$ cat config.mk
export PLATFORM = asap7
export DESIGN_NAME = sync_fifo_flat
export DESIGN_NICKNAME = d
export VERILOG_FILES = /design/src/rtl/sync_fifo_if.sv /design/src/rtl/sync_fifo.sv /design/src/flat_wrapper.sv
export SDC_FILE = /design/constraint.sdc
export NUM_CORES = 1
export LEC_CHECK = 0
export BUFFER_PORTS_ARGS = -buffer_cell BUFx2_ASAP7_75t_R
export CORE_MARGIN = 0.5
export CORE_UTILIZATION = 45
export CORNER = WC
export DETAILED_ROUTE_END_ITERATION = 10
export PLACE_DENSITY = 0.7
export SYNTH_ARGS = -nofsm -noshare
export SYNTH_HDL_FRONTEND = slang
export SYNTH_SLANG_ARGS = --single-unit
$ cat constraint.sdc
# times in ps, capacitances in fF
create_clock -name clk -period 647 [get_ports clk]
set_input_delay 32.35 -clock clk [delete_from_list [all_inputs] [get_ports clk]]
set_output_delay 32.35 -clock clk [all_outputs]
set_load 1 [all_outputs]
$ cat src/rtl/sync_fifo_if.sv
// Handshake bundle between a producer/consumer pair and sync_fifo.
// The master side pushes and pops; the slave side is the FIFO itself.
interface sync_fifo_if #(
  parameter int DATA_BITS = 11
);
  logic [DATA_BITS-1:0] input_data;
  logic                 write;
  logic                 read;
  logic [DATA_BITS-1:0] output_data;
  logic                 empty;
  logic                 full;

  modport master (
    output input_data,
    output write,
    output read,
    input  output_data,
    input  empty,
    input  full
  );

  modport slave (
    input  input_data,
    input  write,
    input  read,
    output output_data,
    output empty,
    output full
  );
endinterface

$ cat src/rtl/sync_fifo.sv
// Single-clock show-ahead FIFO. The oldest stored word is always presented
// on output_data (zero when empty). Flags and head data are decoded from
// registers only, so a consumer may form read combinationally from them.
module sync_fifo #(
  parameter int DATA_BITS   = 11,
  parameter int FIFO_LENGTH = 16
) (
  input logic        clk,
  input logic        reset,
  sync_fifo_if.slave bus
);
  localparam int PTR_W = $clog2(FIFO_LENGTH);
  localparam int CNT_W = PTR_W + 1;
  localparam logic [CNT_W-1:0] FULL_COUNT = CNT_W'(FIFO_LENGTH);

  logic [DATA_BITS-1:0] mem [FIFO_LENGTH];
  logic [PTR_W-1:0]     wr_ptr;
  logic [PTR_W-1:0]     rd_ptr;
  logic [CNT_W-1:0]     count;
  logic                 empty_int;
  logic                 full_int;
  logic                 write_ok;
  logic                 read_ok;

  assign empty_int = (count == '0);
  assign full_int  = (count == FULL_COUNT);

  // A write while full and a read while empty are silently discarded.
  assign write_ok = bus.write & ~full_int;
  assign read_ok  = bus.read  & ~empty_int;

  // Storage array; not cleared by reset, and a write in a reset cycle is
  // blocked so the discarded word never lands in memory.
  always_ff @(posedge clk) begin
    if (write_ok && !reset) begin
      mem[wr_ptr] <= bus.input_data;
    end
  end

  // Write pointer, wraps naturally at FIFO_LENGTH.
  always_ff @(posedge clk) begin
    if (reset) begin
      wr_ptr <= '0;
    end else if (write_ok) begin
      wr_ptr <= wr_ptr + 1'b1;
    end
  end

  // Read pointer, wraps naturally at FIFO_LENGTH.
  always_ff @(posedge clk) begin
    if (reset) begin
      rd_ptr <= '0;
    end else if (read_ok) begin
      rd_ptr <= rd_ptr + 1'b1;
    end
  end

  // Occupancy: a simultaneous accepted push and pop leave it unchanged.
  always_ff @(posedge clk) begin
    if (reset) begin
      count <= '0;
    end else begin
      case ({write_ok, read_ok})
        2'b10:   count <= count + 1'b1;
        2'b01:   count <= count - 1'b1;
        default: count <= count;
      endcase
    end
  end

  // Head word and status flags, decoded from registered state only.
  always_comb begin
    bus.output_data = '0;
    if (!empty_int) begin
      bus.output_data = mem[rd_ptr];
    end
    bus.empty = empty_int;
    bus.full  = full_int;
  end
endmodule

$ cat src/flat_wrapper.sv
// flat-port wrapper written by rule: the top's interface ports become plain ports
module sync_fifo_flat 
#(
  parameter int DATA_BITS   = 11,
  parameter int FIFO_LENGTH = 16
)
  (clk, reset, bus_input_data, bus_write, bus_read, bus_output_data, bus_empty, bus_full);
  sync_fifo_if #(.DATA_BITS(DATA_BITS)) bus_i ();
  input logic clk;
  input logic reset;
  input wire logic [$bits(bus_i.input_data)-1:0] bus_input_data;
  input wire logic [$bits(bus_i.write)-1:0] bus_write;
  input wire logic [$bits(bus_i.read)-1:0] bus_read;
  output wire logic [$bits(bus_i.output_data)-1:0] bus_output_data;
  output wire logic [$bits(bus_i.empty)-1:0] bus_empty;
  output wire logic [$bits(bus_i.full)-1:0] bus_full;
  assign bus_i.input_data = bus_input_data;
  assign bus_i.write = bus_write;
  assign bus_i.read = bus_read;
  assign bus_output_data = bus_i.output_data;
  assign bus_empty = bus_i.empty;
  assign bus_full = bus_i.full;
  sync_fifo #(.DATA_BITS(DATA_BITS), .FIFO_LENGTH(FIFO_LENGTH)) u_core (.clk(clk), .reset(reset), .bus(bus_i));
endmodule
Word-level counts from Yosys, hierarchy flattened --
Memories as Yosys holds them, arrays and structs flattened. A register that Yosys moved wholly into a read port is not among the register bits. Cells that the tools add are included.
Word-level totals: bits of input ports 15, output and inout port bits 13, bits in registers 13, memories kept 1, memory bits (writable) 176
Memories:
- u_core.mem | words 16, bits a word 11, rd ports 1, clocked after Yosys merged registers in 1, wr ports 1, line sync_fifo.sv:16 | logic [DATA_BITS-1:0] mem [FIFO_LENGTH];
Operators by class: reduce and logical (&&, ||, !) cells 4, bitwise operators 4, equal/unequal tests 3, $add $sub $neg 4, multiplexer cells 6
Operators by type and width (count):
- two-way mux 11 bit | 1
- one-hot mux 5 bit (2 select lines) | 1
- adder 4 x 1 -> 4 bit, second input constant | 2
- two-way mux 4 bit | 2
- adder 5 x 1 -> 5 bit, second input constant | 1
- == test 5 bit, second input constant | 1
- zero test 5 bit | 1
- subtractor 5 x 1 -> 5 bit, second input constant | 1
- bitwise AND 1 bit | 2
- == test 2 x 1 -> 1 bit, second input constant | 1
- == test 2 bit, second input constant | 1
- two-way mux 1 bit | 2
- inverter 1 bit | 2
- nonzero test 2 bit | 1
- logical AND 1 bit | 1
- zero test 1 bit | 1

Longest topological paths before layout --
Gate-level depths: netlist (run 1).
depth after elaboration 6, depth in mapped cells 12

Worst setup path after synthesis (run 1) --
Ideal clock, no wire load.
path type register to register, from register u_core.count[2], to register u_core.count[3], slack 65.9 ps, cell stages (with the launch flop) 12, buffers on the path 0, data arrival time 552.9 ps, path through DFFHQNx1 > AND5x2 > NOR2x1 > OA21x2 > FAx1 > INVx1 > FAx1 > NAND2x1 > OA221x2 > AO31x2 > XNOR2x2 > AND2x2
Between the ends: longest elaborated chain between the ends 5, elaborated cells between the ends (all ways) 12, classes of those cells add/sub (2); eq/ne (3); mux (1); bitwise (4); reduce/logical (2)
Ends and longest elaborated chain:
- start: declaration | line sync_fifo.sv:19 | logic [CNT_W-1:0] count;
- start signal: assignment | line sync_fifo.sv:64 | 2'b10: count <= count + 1'b1;
- start signal: assignment | line sync_fifo.sv:65 | 2'b01: count <= count - 1'b1;
- start signal: assignment | line sync_fifo.sv:66 | default: count <= count;
- zero test 5 bit * | line sync_fifo.sv:25 | assign empty_int = (count == '0);
- named net bus_empty | line flat_wrapper.sv:15 | output wire logic [$bits(bus_i.empty)-1:0] bus_empty;
- inverter 1 bit * | line sync_fifo.sv:30 | assign read_ok = bus.read & ~empty_int;
- bitwise AND 1 bit * | line sync_fifo.sv:30
- == test 2 x 1 -> 1 bit or == test 2 bit (tied branches) | line sync_fifo.sv:63 | case ({write_ok, read_ok})
- one-hot mux 5 bit (2 select lines) or nonzero test 2 bit (tied branches)
The timed path passes the listed nets; every way through them passes the cells marked *. A chain may end at the register's enable or synchronous reset.

==> results of run 1 <==
[synth_stat cells (all sizes together)]
cell	n	area, sq um
DFFHQN	193	56.3
NAND2	172	15.0
AO21	124	11.4
INV	107	4.68
NOR2	104	9.10
BUF	86	8.25
OA211	81	9.45
OA21	57	5.82
OAI21	46	5.37
OR3	41	3.59
AND3	24	2.33
AND4	9	1.04
AND2	5	0.437
OR4	4	0.408
OR2	3	0.262
XNOR2	3	0.481
AND5	2	0.408
AOI21	2	0.233
FA	2	0.408
AO221	1	0.146
AO31	1	0.233
NOR3	1	0.160
OA221	1	0.233
XOR2	1	0.160
[layer usage]
metal,up-vias,global-route usage
M1,3537,-
M2,4874,0.228
M3,406,0.185
M4,32,0.0202
M5,0,0.0170
M6,0,0
M7,-,0
[cell type report]
cell class,instances,area [sq um],share of cell area
Sequential cell,193,56.3,0.389
Tap cell,128,3.73,0.0258
Clock buffer,23,5.03,0.0348
Clock inverter,9,2.29,0.0158
Timing Repair Buffer,75,5.88,0.0406
Inverter,107,4.69,0.0325
Multi-Input combinational cell,684,66.7,0.461
[power by group]
part / total, mW / switching [mW] / internal [mW]
Clock: 0.251 / 0.113 / 0.138
Sequential: 0.395 / 0.0354 / 0.359
Combinational: 0.326 / 0.139 / 0.186
Total: 0.972 / 0.287 / 0.683
[how the worst max path moves through the flow]
stage	from	slack, ps	end
CTS	flop	38	bus_output_data[3]
global route	flop	16	bus_output_data[5]
floorplan	u_core.count[2]	66	u_core.count[3]
finish	flop	28	bus_output_data[5]
detailed placement	u_core.count[1]	45	u_core.count[3]
global placement	u_core.count[1]	55	u_core.count[3]
[registers in the layout (all words and copies together), names as in the netlist, named ones only]
register	flops
u_core.rd_ptr	4
u_core.wr_ptr	4
u_core.mem	176
u_core.count	5
[placed cells by master, fill, tap and decap left out, types with 2 or more instances in the layout]
| cell type | n |
|---|---|
| CKINVDCx5p33 | 2 |
| BUFx24 | 3 |
| NOR2x1 | 104 |
| OR2x2 | 3 |
| AOI21x1 | 2 |
| INVx6 | 2 |
| AO21x2 | 37 |
| AND2x2 | 5 |
| OR3x1 | 41 |
| AND3x4 | 2 |
| INVx1 | 106 |
| AND4x2 | 8 |
| BUFx6f | 3 |
| OA211x2 | 81 |
| OR4x1 | 4 |
| OAI21x1 | 46 |
| BUFx10 | 17 |
| XNOR2x2 | 3 |
| OA21x2 | 57 |
| CKINVDCx8 | 3 |
| AND3x1 | 22 |
| NAND2x1 | 172 |
| BUFx2 | 69 |
| FAx1 | 2 |
| AO21x1 | 87 |
| BUFx5 | 4 |
| DFFHQNx1 | 191 |
[tightest hold or removal path: stages]
cell    delay (ps)
BUFx2           24
BUFx2           52
AO21x1          44
[stage by stage]
step | setup slack (ps) | cells | total power [mW]
CTS | 38.3 | 1213 | 0.974
global route | 15.9 | 1219 | 1.00
floorplan | 65.9 | 1070 | 0.688
finish | 27.9 | 1219 | 0.972
detailed placement | 44.7 | 1159 | 0.728
global placement | 55.2 | 1159 | 0.726
[logic make-up (layout without fill, tap and decap cells)]
logic type / count (synthesis) / after routing / synth area share
and+or+nand+nor: 365 / 365 / 0.241
adders and majority gates: 2 / 2 / 0.00300
DFF: 193 / 193 / 0.414
buffers and inverters: 193 / 214 / 0.0952
AOI/OAI and AO/OA: 313 / 313 / 0.242
xor gates and xnor gates: 4 / 4 / 0.00472
[timing repair]
item | CTS | global route
hold endpoints to repair | 178 | 29
hold buffers | 22 | 6
resized for setup | 0 | 0
==> impl_metrics.ini, run 1 <==
[outcome]
run_status = finished, final reports clean

[clock_network]
clockBufferDepth = 2
path_clk_slew_ps = 30
cts_setup_buffers = 0
ctsHtreeMaxLevel = 4
cts_made_buffers = 17
insertion_delay_ps = 127
cts_tree = built
root_buffer = BUFx4
cts.sinks = 193

[critical_path]
worstReg2RegEnd = u_core.count[3]
cpPeakStageDelay_ps = 131
cp_max_fo = 60
crit_path_start_kind = flop
worst_setup_path_end_kind = output pin
reg2reg_depth = 11
r2r_slack_ps = 43
rr_startpoint = u_core.count[1]
cp_cell_sequence = BUFx6f, OA211x2, OR3x1, OA21x2, AO21x1, BUFx2
cpMaxStageDelayCell = DFFHQNx3
cp.required_ps = 615
crit_cells = 6
path_class = flop to output pin
path_delay_family = compound AO/OA/AOI/OAI gates
crit_buf_inv = 2
critPathArrivalTime_ps = 587

[timing]
rsz0062_at_grt = false
clock_skew_ps = 8.53
finalCriticalPeriod_ps = 619
hold_viol = 0
max_slew_margin = 0.371
timing.final.max_slew_violations = 0
fmaxAchievable_ghz = 1.62
fin_setup_tns_ps = 0
worst_pin_slew_ps = 201
period_share = 0.957
finalSetupViolCount = 0
hold_ws_ps = 4.10

[logic_synthesis]
seq_area_frac_synth = 0.414
ys_ff_latch = 193
yosys_warnings = 1
syn-cell-area_sq_um = 136
syn_inst = 1070
synth_nets = 1087
synth_cell_types = 33
syn-mean-instance-area_sq_um = 0.127

[detailed_routing]
routedWlPerCell_um = 2.08
dr.max_layer_used = M5
wl_m3_um = 1230
vias = 8849
routed_via_density = 7.26
routed_wl_um = 2540
drt_iter0_drc = 187
ant_nets = 0
route.m4.wl_um = 206
drc = 0
drtPass1Iterations = 4
m2_length_um = 1070

[cells_and_area]
antenna_cells = 0
fillers = 1506
stdcell_area_sq_um = 145
drive_gt1_frac = 0.284
nets = 1095
postLayoutCoreUtil = 0.483
area_growth_pct = 6.43

[global_routing]
grt_pass1_wl_um = 3950
grt_max_degree = 61
grtUsageTotal = 0.0927
grt_overflow = 0
grt_pass1_vias = 7654

[hold_path]
worstHoldStart = bus_input_data[0]
min_to = u_core.mem[11][0]
whs_path_depth = 3
hold_path_class = input port to flop

[place]
gp_congestion = 0.531
dp_hpwl_um = 1510
place_area_sq_um = 135
io_buffer_count = 27

[power_and_ir_drop]
p_leak_nw = 1720
pwr_density_cell_nw_per_um2 = 6720
peakVddDrop_mv = 2.59

[die]
die_y_um = 18.4
core_area_sq_um = 300
fp-row-count = 64
initial_utilization = 0.454
die_area_sq_um = 338
ios = 28
die_w_um = 18.4

[job]
drv_cap = 0
(Power assumes the default switching activity.)
==> run 2, diff against run 1 <==
--- a/config.mk
+++ b/config.mk
@@ -6,11 +6,14 @@
 export NUM_CORES = 1
 export LEC_CHECK = 0
 export BUFFER_PORTS_ARGS = -buffer_cell BUFx2_ASAP7_75t_R
+export CELL_PAD_IN_SITES_DETAIL_PLACEMENT = 1
+export CELL_PAD_IN_SITES_GLOBAL_PLACEMENT = 2
 export CORE_MARGIN = 0.5
-export CORE_UTILIZATION = 45
+export CORE_UTILIZATION = 42
 export CORNER = WC
+export CTS_CLUSTER_SIZE = 30
 export DETAILED_ROUTE_END_ITERATION = 10
-export PLACE_DENSITY = 0.7
+export PLACE_DENSITY = 0.89
 export SYNTH_ARGS = -nofsm -noshare
 export SYNTH_HDL_FRONTEND = slang
 export SYNTH_SLANG_ARGS = --single-unit
==> constraint.sdc (replaced) <==
# times in ps, capacitances in fF
create_clock -name clk -period 600 [get_ports clk]
set_input_delay 30 -clock clk [delete_from_list [all_inputs] [get_ports clk]]
set_output_delay 30 -clock clk [all_outputs]
set_load 1 [all_outputs]
==> run 2 against run 1 <==
Against the previous run:
- sequential power is 7.8% higher
- power grew 10%
- critical path depth increased by 5
- routed wire length is 10% higher
- final cell count increased by 2.1%
- critical endpoint is now u_core.count[3]
==> impl_metrics.ini, run 2 (synthesis results as in run 1) <==
[outcome]
run_status = finished, final reports clean

[detailed_routing]
drc = 0
vias = 9140
m2_length_um = 1260
routed_wl_um = 2800
route.m4.wl_um = 182
routedWlPerCell_um = 2.25
ant_nets = 0
dr.max_layer_used = M5
drtPass1Iterations = 4
routed_via_density = 7.35
wl_m3_um = 1330
drt_iter0_drc = 200

[die]
ios = 28
core_area_sq_um = 319
die_w_um = 19.0
die_y_um = 19.0
fp-row-count = 66
initial_utilization = 0.425
die_area_sq_um = 361

[power_and_ir_drop]
pwr_density_cell_nw_per_um2 = 7320
intPower_mw = 0.759
peakVddDrop_mv = 2.09
p_leak_nw = 1790
seqPwrFrac = 0.397
pwr-share-comb = 0.344
total_power_mw = 1.07
sw_frac_of_total = 0.291
pwr-share-clk = 0.259
power.switching_mw = 0.313

[global_routing]
grtUsageTotal = 0.0961
grt_pass1_vias = 8487
grt_overflow = 0
grt_max_degree = 45
grt_pass1_wl_um = 4360

[timing]
hold_viol = 0
finalSetupViolCount = 0
fin_setup_tns_ps = 0
timing.final.ws_setup_ps = 18.7
worst_pin_slew_ps = 202
period_share = 0.969
fmaxAchievable_ghz = 1.72
finalCriticalPeriod_ps = 581
max_slew_margin = 0.368
rsz0062_at_grt = false
timing.final.max_slew_violations = 0
clock_skew_ps = 9.49

[cells_and_area]
final_common_cell = DFFHQNx1
top_register = u_core.mem
area_growth_pct = 7.89
stdcell_area_sq_um = 147
layout_common_cells = DFFHQNx1, NAND2x1, INVx1
drive_gt1_frac = 0.299
largest_register_ffs = 176
postLayoutCoreUtil = 0.459
antenna_cells = 0
top_regs = u_core.mem (176), u_core.count (5)
nets = 1116

[clock_network]
clockBufferDepth = 2
cts_made_buffers = 17
cts.sinks = 193
root_buffer = BUFx4
path_clk_slew_ps = 29
insertion_delay_ps = 128
ctsHtreeMaxLevel = 4
cts_tree = built

[place]
place_area_sq_um = 137
io_buffer_count = 27
preCtsSetupSlack_ps = 20.6
gp_congestion = 0.539
dp_hpwl_um = 1730

[critical_path]
worst_setup_path_end_kind = flop
crit_path_start_kind = flop
cp-startpoint = u_core.count[0]
reg2reg_depth = 11
rr_startpoint = u_core.count[0]
worstReg2RegEnd = u_core.count[3]
r2r_slack_ps = 19
cp_max_fo = 4
cp.required_ps = 707
critPathArrivalTime_ps = 688
path_class = flop to flop

[job]
drv_cap = 0

[hold_path]
worstHoldStart = bus_input_data[9]
whs_path_depth = 3
min_to = u_core.mem[14][9]
hold_path_class = input port to flop
==> run 2: cell count changes in the layout (fill, tap and decap cells not counted), sizes merged <==
cell and change:
OA21 +1, INV +2, CKINVDC -3, BUF +21
==> run 2: routing by layer <==
metal  track usage  vias up
M2           0.246     5154
M1               -     3581
M3           0.190      370
M6               0        0
M4          0.0162       35
M5          0.0158        0
M7               0        -
==> run 2: area by class of cell <==
cell class                      instances  area [sq um]
Clock buffer                           24          5.55
Fill cell                            2061           173
Sequential cell                       193          56.3
Tap cell                              132          3.85
Clock inverter                          8          1.41
Inverter                              107          4.71
Timing Repair Buffer                   95          7.98
Multi-Input combinational cell        685          66.8
==> run 2: power by group through the flow <==
stage	logic, mW	clock network, mW	registers (mW)
5_1_grt	0.389	0.289	0.430
3_5_place_dp	0.357	0	0.440
3_3_place_gp	0.353	0	0.439
6_report	0.369	0.277	0.426
2_1_floorplan	0.309	0	0.434
4_1_cts	0.369	0.280	0.427
==> run 2: worst max path at each step <==
stage,endpoint,slack (ps),cells past startpoint
4_1_cts,bus_output_data[5],3,6
6_report,u_core.count[3],19,11
3_3_place_gp,u_core.count[3],30,11
2_1_floorplan,u_core.count[3],19,11
5_1_grt,bus_output_data[5],2,7
3_5_place_dp,u_core.count[3],21,11
==> run 2: timing repair <==
| action | 4_1_cts | 5_1_grt |
|---|---|---|
| hold buffers | 19 | 3 |
| setup buffers | 3 | 0 |
| setup endpoints to repair | 11 | 11 |
| endpoints found under the hold margin | 178 | 10 |
| resized for setup | 2 | 5 |
| cloned | 1 | 0 |
==> run 2: worst max-delay path: stages (launching register included) <==
cell and delay [ps]:
DFFHQNx1 93, AND5x2 67, NOR2x1 19, OA21x2 41, FAx1 45, INVx1 38
FAx1 74, NAND2x1 28, OA221x2 53, AO31x2 32, XNOR2x2 41, AND2x2 28
==> run 2: per-stage QoR <==
stage          hold slack (ps)  std cells
4_1_cts                  0.296       1241
3_5_place_dp              67.4       1186
6_report                 0.570       1244
3_3_place_gp              69.0       1186
2_1_floorplan             21.3       1070
5_1_grt                  -1.89       1244
==> run 3, diff against run 2 <==
--- a/config.mk
+++ b/config.mk
@@ -8,12 +8,12 @@
 export BUFFER_PORTS_ARGS = -buffer_cell BUFx2_ASAP7_75t_R
 export CELL_PAD_IN_SITES_DETAIL_PLACEMENT = 1
 export CELL_PAD_IN_SITES_GLOBAL_PLACEMENT = 2
-export CORE_MARGIN = 0.5
-export CORE_UTILIZATION = 42
+export CORE_UTILIZATION = 30
 export CORNER = WC
 export CTS_CLUSTER_SIZE = 30
 export DETAILED_ROUTE_END_ITERATION = 10
-export PLACE_DENSITY = 0.89
+export PLACE_DENSITY = 0.69
+export SETUP_SLACK_MARGIN = 20.0
 export SYNTH_ARGS = -nofsm -noshare
 export SYNTH_HDL_FRONTEND = slang
 export SYNTH_SLANG_ARGS = --single-unit
==> run 3 against run 2 <==
Against the previous run:
- clock power hardly changed
- sequential share of layout area fell by 0.75 points
- die area up 50%
- utilization decreased by 12 points
- register-to-register slack improved by 11 ps
- cell area is 2.0% higher
- global-route usage fell by 2.6 points
- largest cell class unchanged
==> impl_metrics.ini, run 3 (synthesis results as in run 1) <==
[outcome]
run_status = finished, final reports clean

[cells_and_area]
drive_gt1_frac = 0.310
top_regs = u_core.mem (176), u_core.count (5)
largest_register_ffs = 176
postLayoutCoreUtil = 0.335
layout_common_cells = DFFHQNx1, NAND2x1, INVx1
top_register = u_core.mem
final_common_cell = DFFHQNx1
fin_cells = 1284
area_growth_pct = 10.0
stdcell_area_sq_um = 150
nets = 1132
fillers = 2466
antenna_cells = 0

[power_and_ir_drop]
pwr-share-clk = 0.251
total_power_mw = 1.09
p_leak_nw = 1860
sw_frac_of_total = 0.290
pwr-share-comb = 0.358
power.switching_mw = 0.316
peakVddDrop_mv = 2.29
intPower_mw = 0.773
seqPwrFrac = 0.390
pwr_density_cell_nw_per_um2 = 7300

[clock_network]
insertion_delay_ps = 131
clockBufferDepth = 2
cts_made_buffers = 17
path_clk_slew_ps = 28
cts_tree = built
root_buffer = BUFx4
ctsHtreeMaxLevel = 4
cts.sinks = 193

[critical_path]
cp_max_fo = 8
reg2reg_depth = 12
path_delay_family = compound AO/OA/AOI/OAI gates
cpMaxStageDelayCell = DFFHQNx3
worstReg2RegEnd = u_core.count[3]
rr_startpoint = u_core.count[2]
crit_buf_inv = 4
cp_cell_sequence = BUFx12f, BUFx12f, BUFx16f, NAND2x1, OA211x2, AO21x1, OA21x2, AO21x1, BUFx3
cp.required_ps = 570
crit_path_start_kind = flop
worst_setup_path_end_kind = output pin
cpPeakStageDelay_ps = 98
critPathArrivalTime_ps = 552
path_class = flop to output pin
r2r_slack_ps = 30

[place]
dp.cells = 1199
gp_congestion = 0.532
dp_hpwl_um = 1780
io_buffer_count = 27
preCtsSetupSlack_ps = 23.0
place_area_sq_um = 137

[die]
fp-row-count = 78
die_y_um = 23.3
core_area_sq_um = 447
die_area_sq_um = 542
initial_utilization = 0.304
ios = 28
die_w_um = 23.3

[timing]
hold_ws_ps = 9.66
timing.final.max_slew_violations = 0
worst_pin_slew_ps = 193
max_slew_margin = 0.397
finalCriticalPeriod_ps = 582
period_share = 0.970
fmaxAchievable_ghz = 1.72
timing.final.ws_setup_ps = 18.0
rsz0062_at_grt = true
fin_setup_tns_ps = 0
finalSetupViolCount = 0
clock_skew_ps = 8.41
hold_viol = 0

[hold_path]
min_to = u_core.mem[3][10]
worstHoldStart = bus_input_data[10]
hold_path_class = input port to flop
whs_path_depth = 5

[global_routing]
grt_pass1_vias = 8316
grt_overflow = 0
grtUsageTotal = 0.0705
grt_pass1_wl_um = 4640
grt_max_degree = 47

[detailed_routing]
routedWlPerCell_um = 2.43
routed_via_density = 7.10
drt_iter0_drc = 158
vias = 9116
drtPass1Iterations = 3
routed_wl_um = 3120
drc = 0
ant_nets = 0

[job]
drv_cap = 0
-- run 3: tightest hold or removal path, delay by kind of cell --
kind / cells / cell delay (ps)
AOI/OAI and AO/OA: 1 / 14
buffers and inverters: 3 / 91
and+or+nand+nor: 1 / 26
-- run 3: what timing repair did --
action                                  in CTS  in global routing
gates resized for setup                     28                 23
endpoints found under the setup margin      11                 22
setup buffers                                3                  8
pin swaps                                    0                 18
gates cloned                                 3                  2
hold endpoints to repair                   179                 21
hold buffers                                32                  5
-- run 3: routing by layer --
layer  part of all wire  wire length [um]  vias up  track usage
M5               0.0096                30        0       0.0104
M2                 0.48              1490     5232        0.179
M7                    0                 0        -            0
M4                0.053               166       30       0.0223
M6                    0                 0        0            0
M3                 0.46              1430      241        0.133
M1                    -                 -     3613            -
-- run 3: final cells by class --
type                       count  area (sq um)  area share
timing repair buffer         111          10.8      0.0723
sequential                   193          56.3       0.377
clock inverter                 7         0.598     0.00400
clock buffer                  25          5.61      0.0375
inverter                     107          4.74      0.0317
multi-input combinational    685          66.9       0.447
tap                          156          4.55      0.0304
-- run 3: how the worst max path moves through the flow --
stage / startpoint / end / cells past startpoint
after CTS: u_core.count[1] / u_core.count[3] / 12
after detailed placement: u_core.count[3] / u_core.count[3] / 11
after floorplan: u_core.count[2] / u_core.count[3] / 11
final: flop / bus_output_data[3] / 9
after global placement: u_core.count[3] / u_core.count[3] / 11
after global routing: flop / bus_output_data[3] / 7
-- run 3: power by group through the flow --
stage	sequential (mW)	combinational, mW	clock, mW
floorplan	0.434	0.309	0
global route	0.429	0.413	0.288
finish	0.426	0.391	0.274
CTS	0.427	0.379	0.278
detailed placement	0.437	0.359	0
global placement	0.437	0.357	0
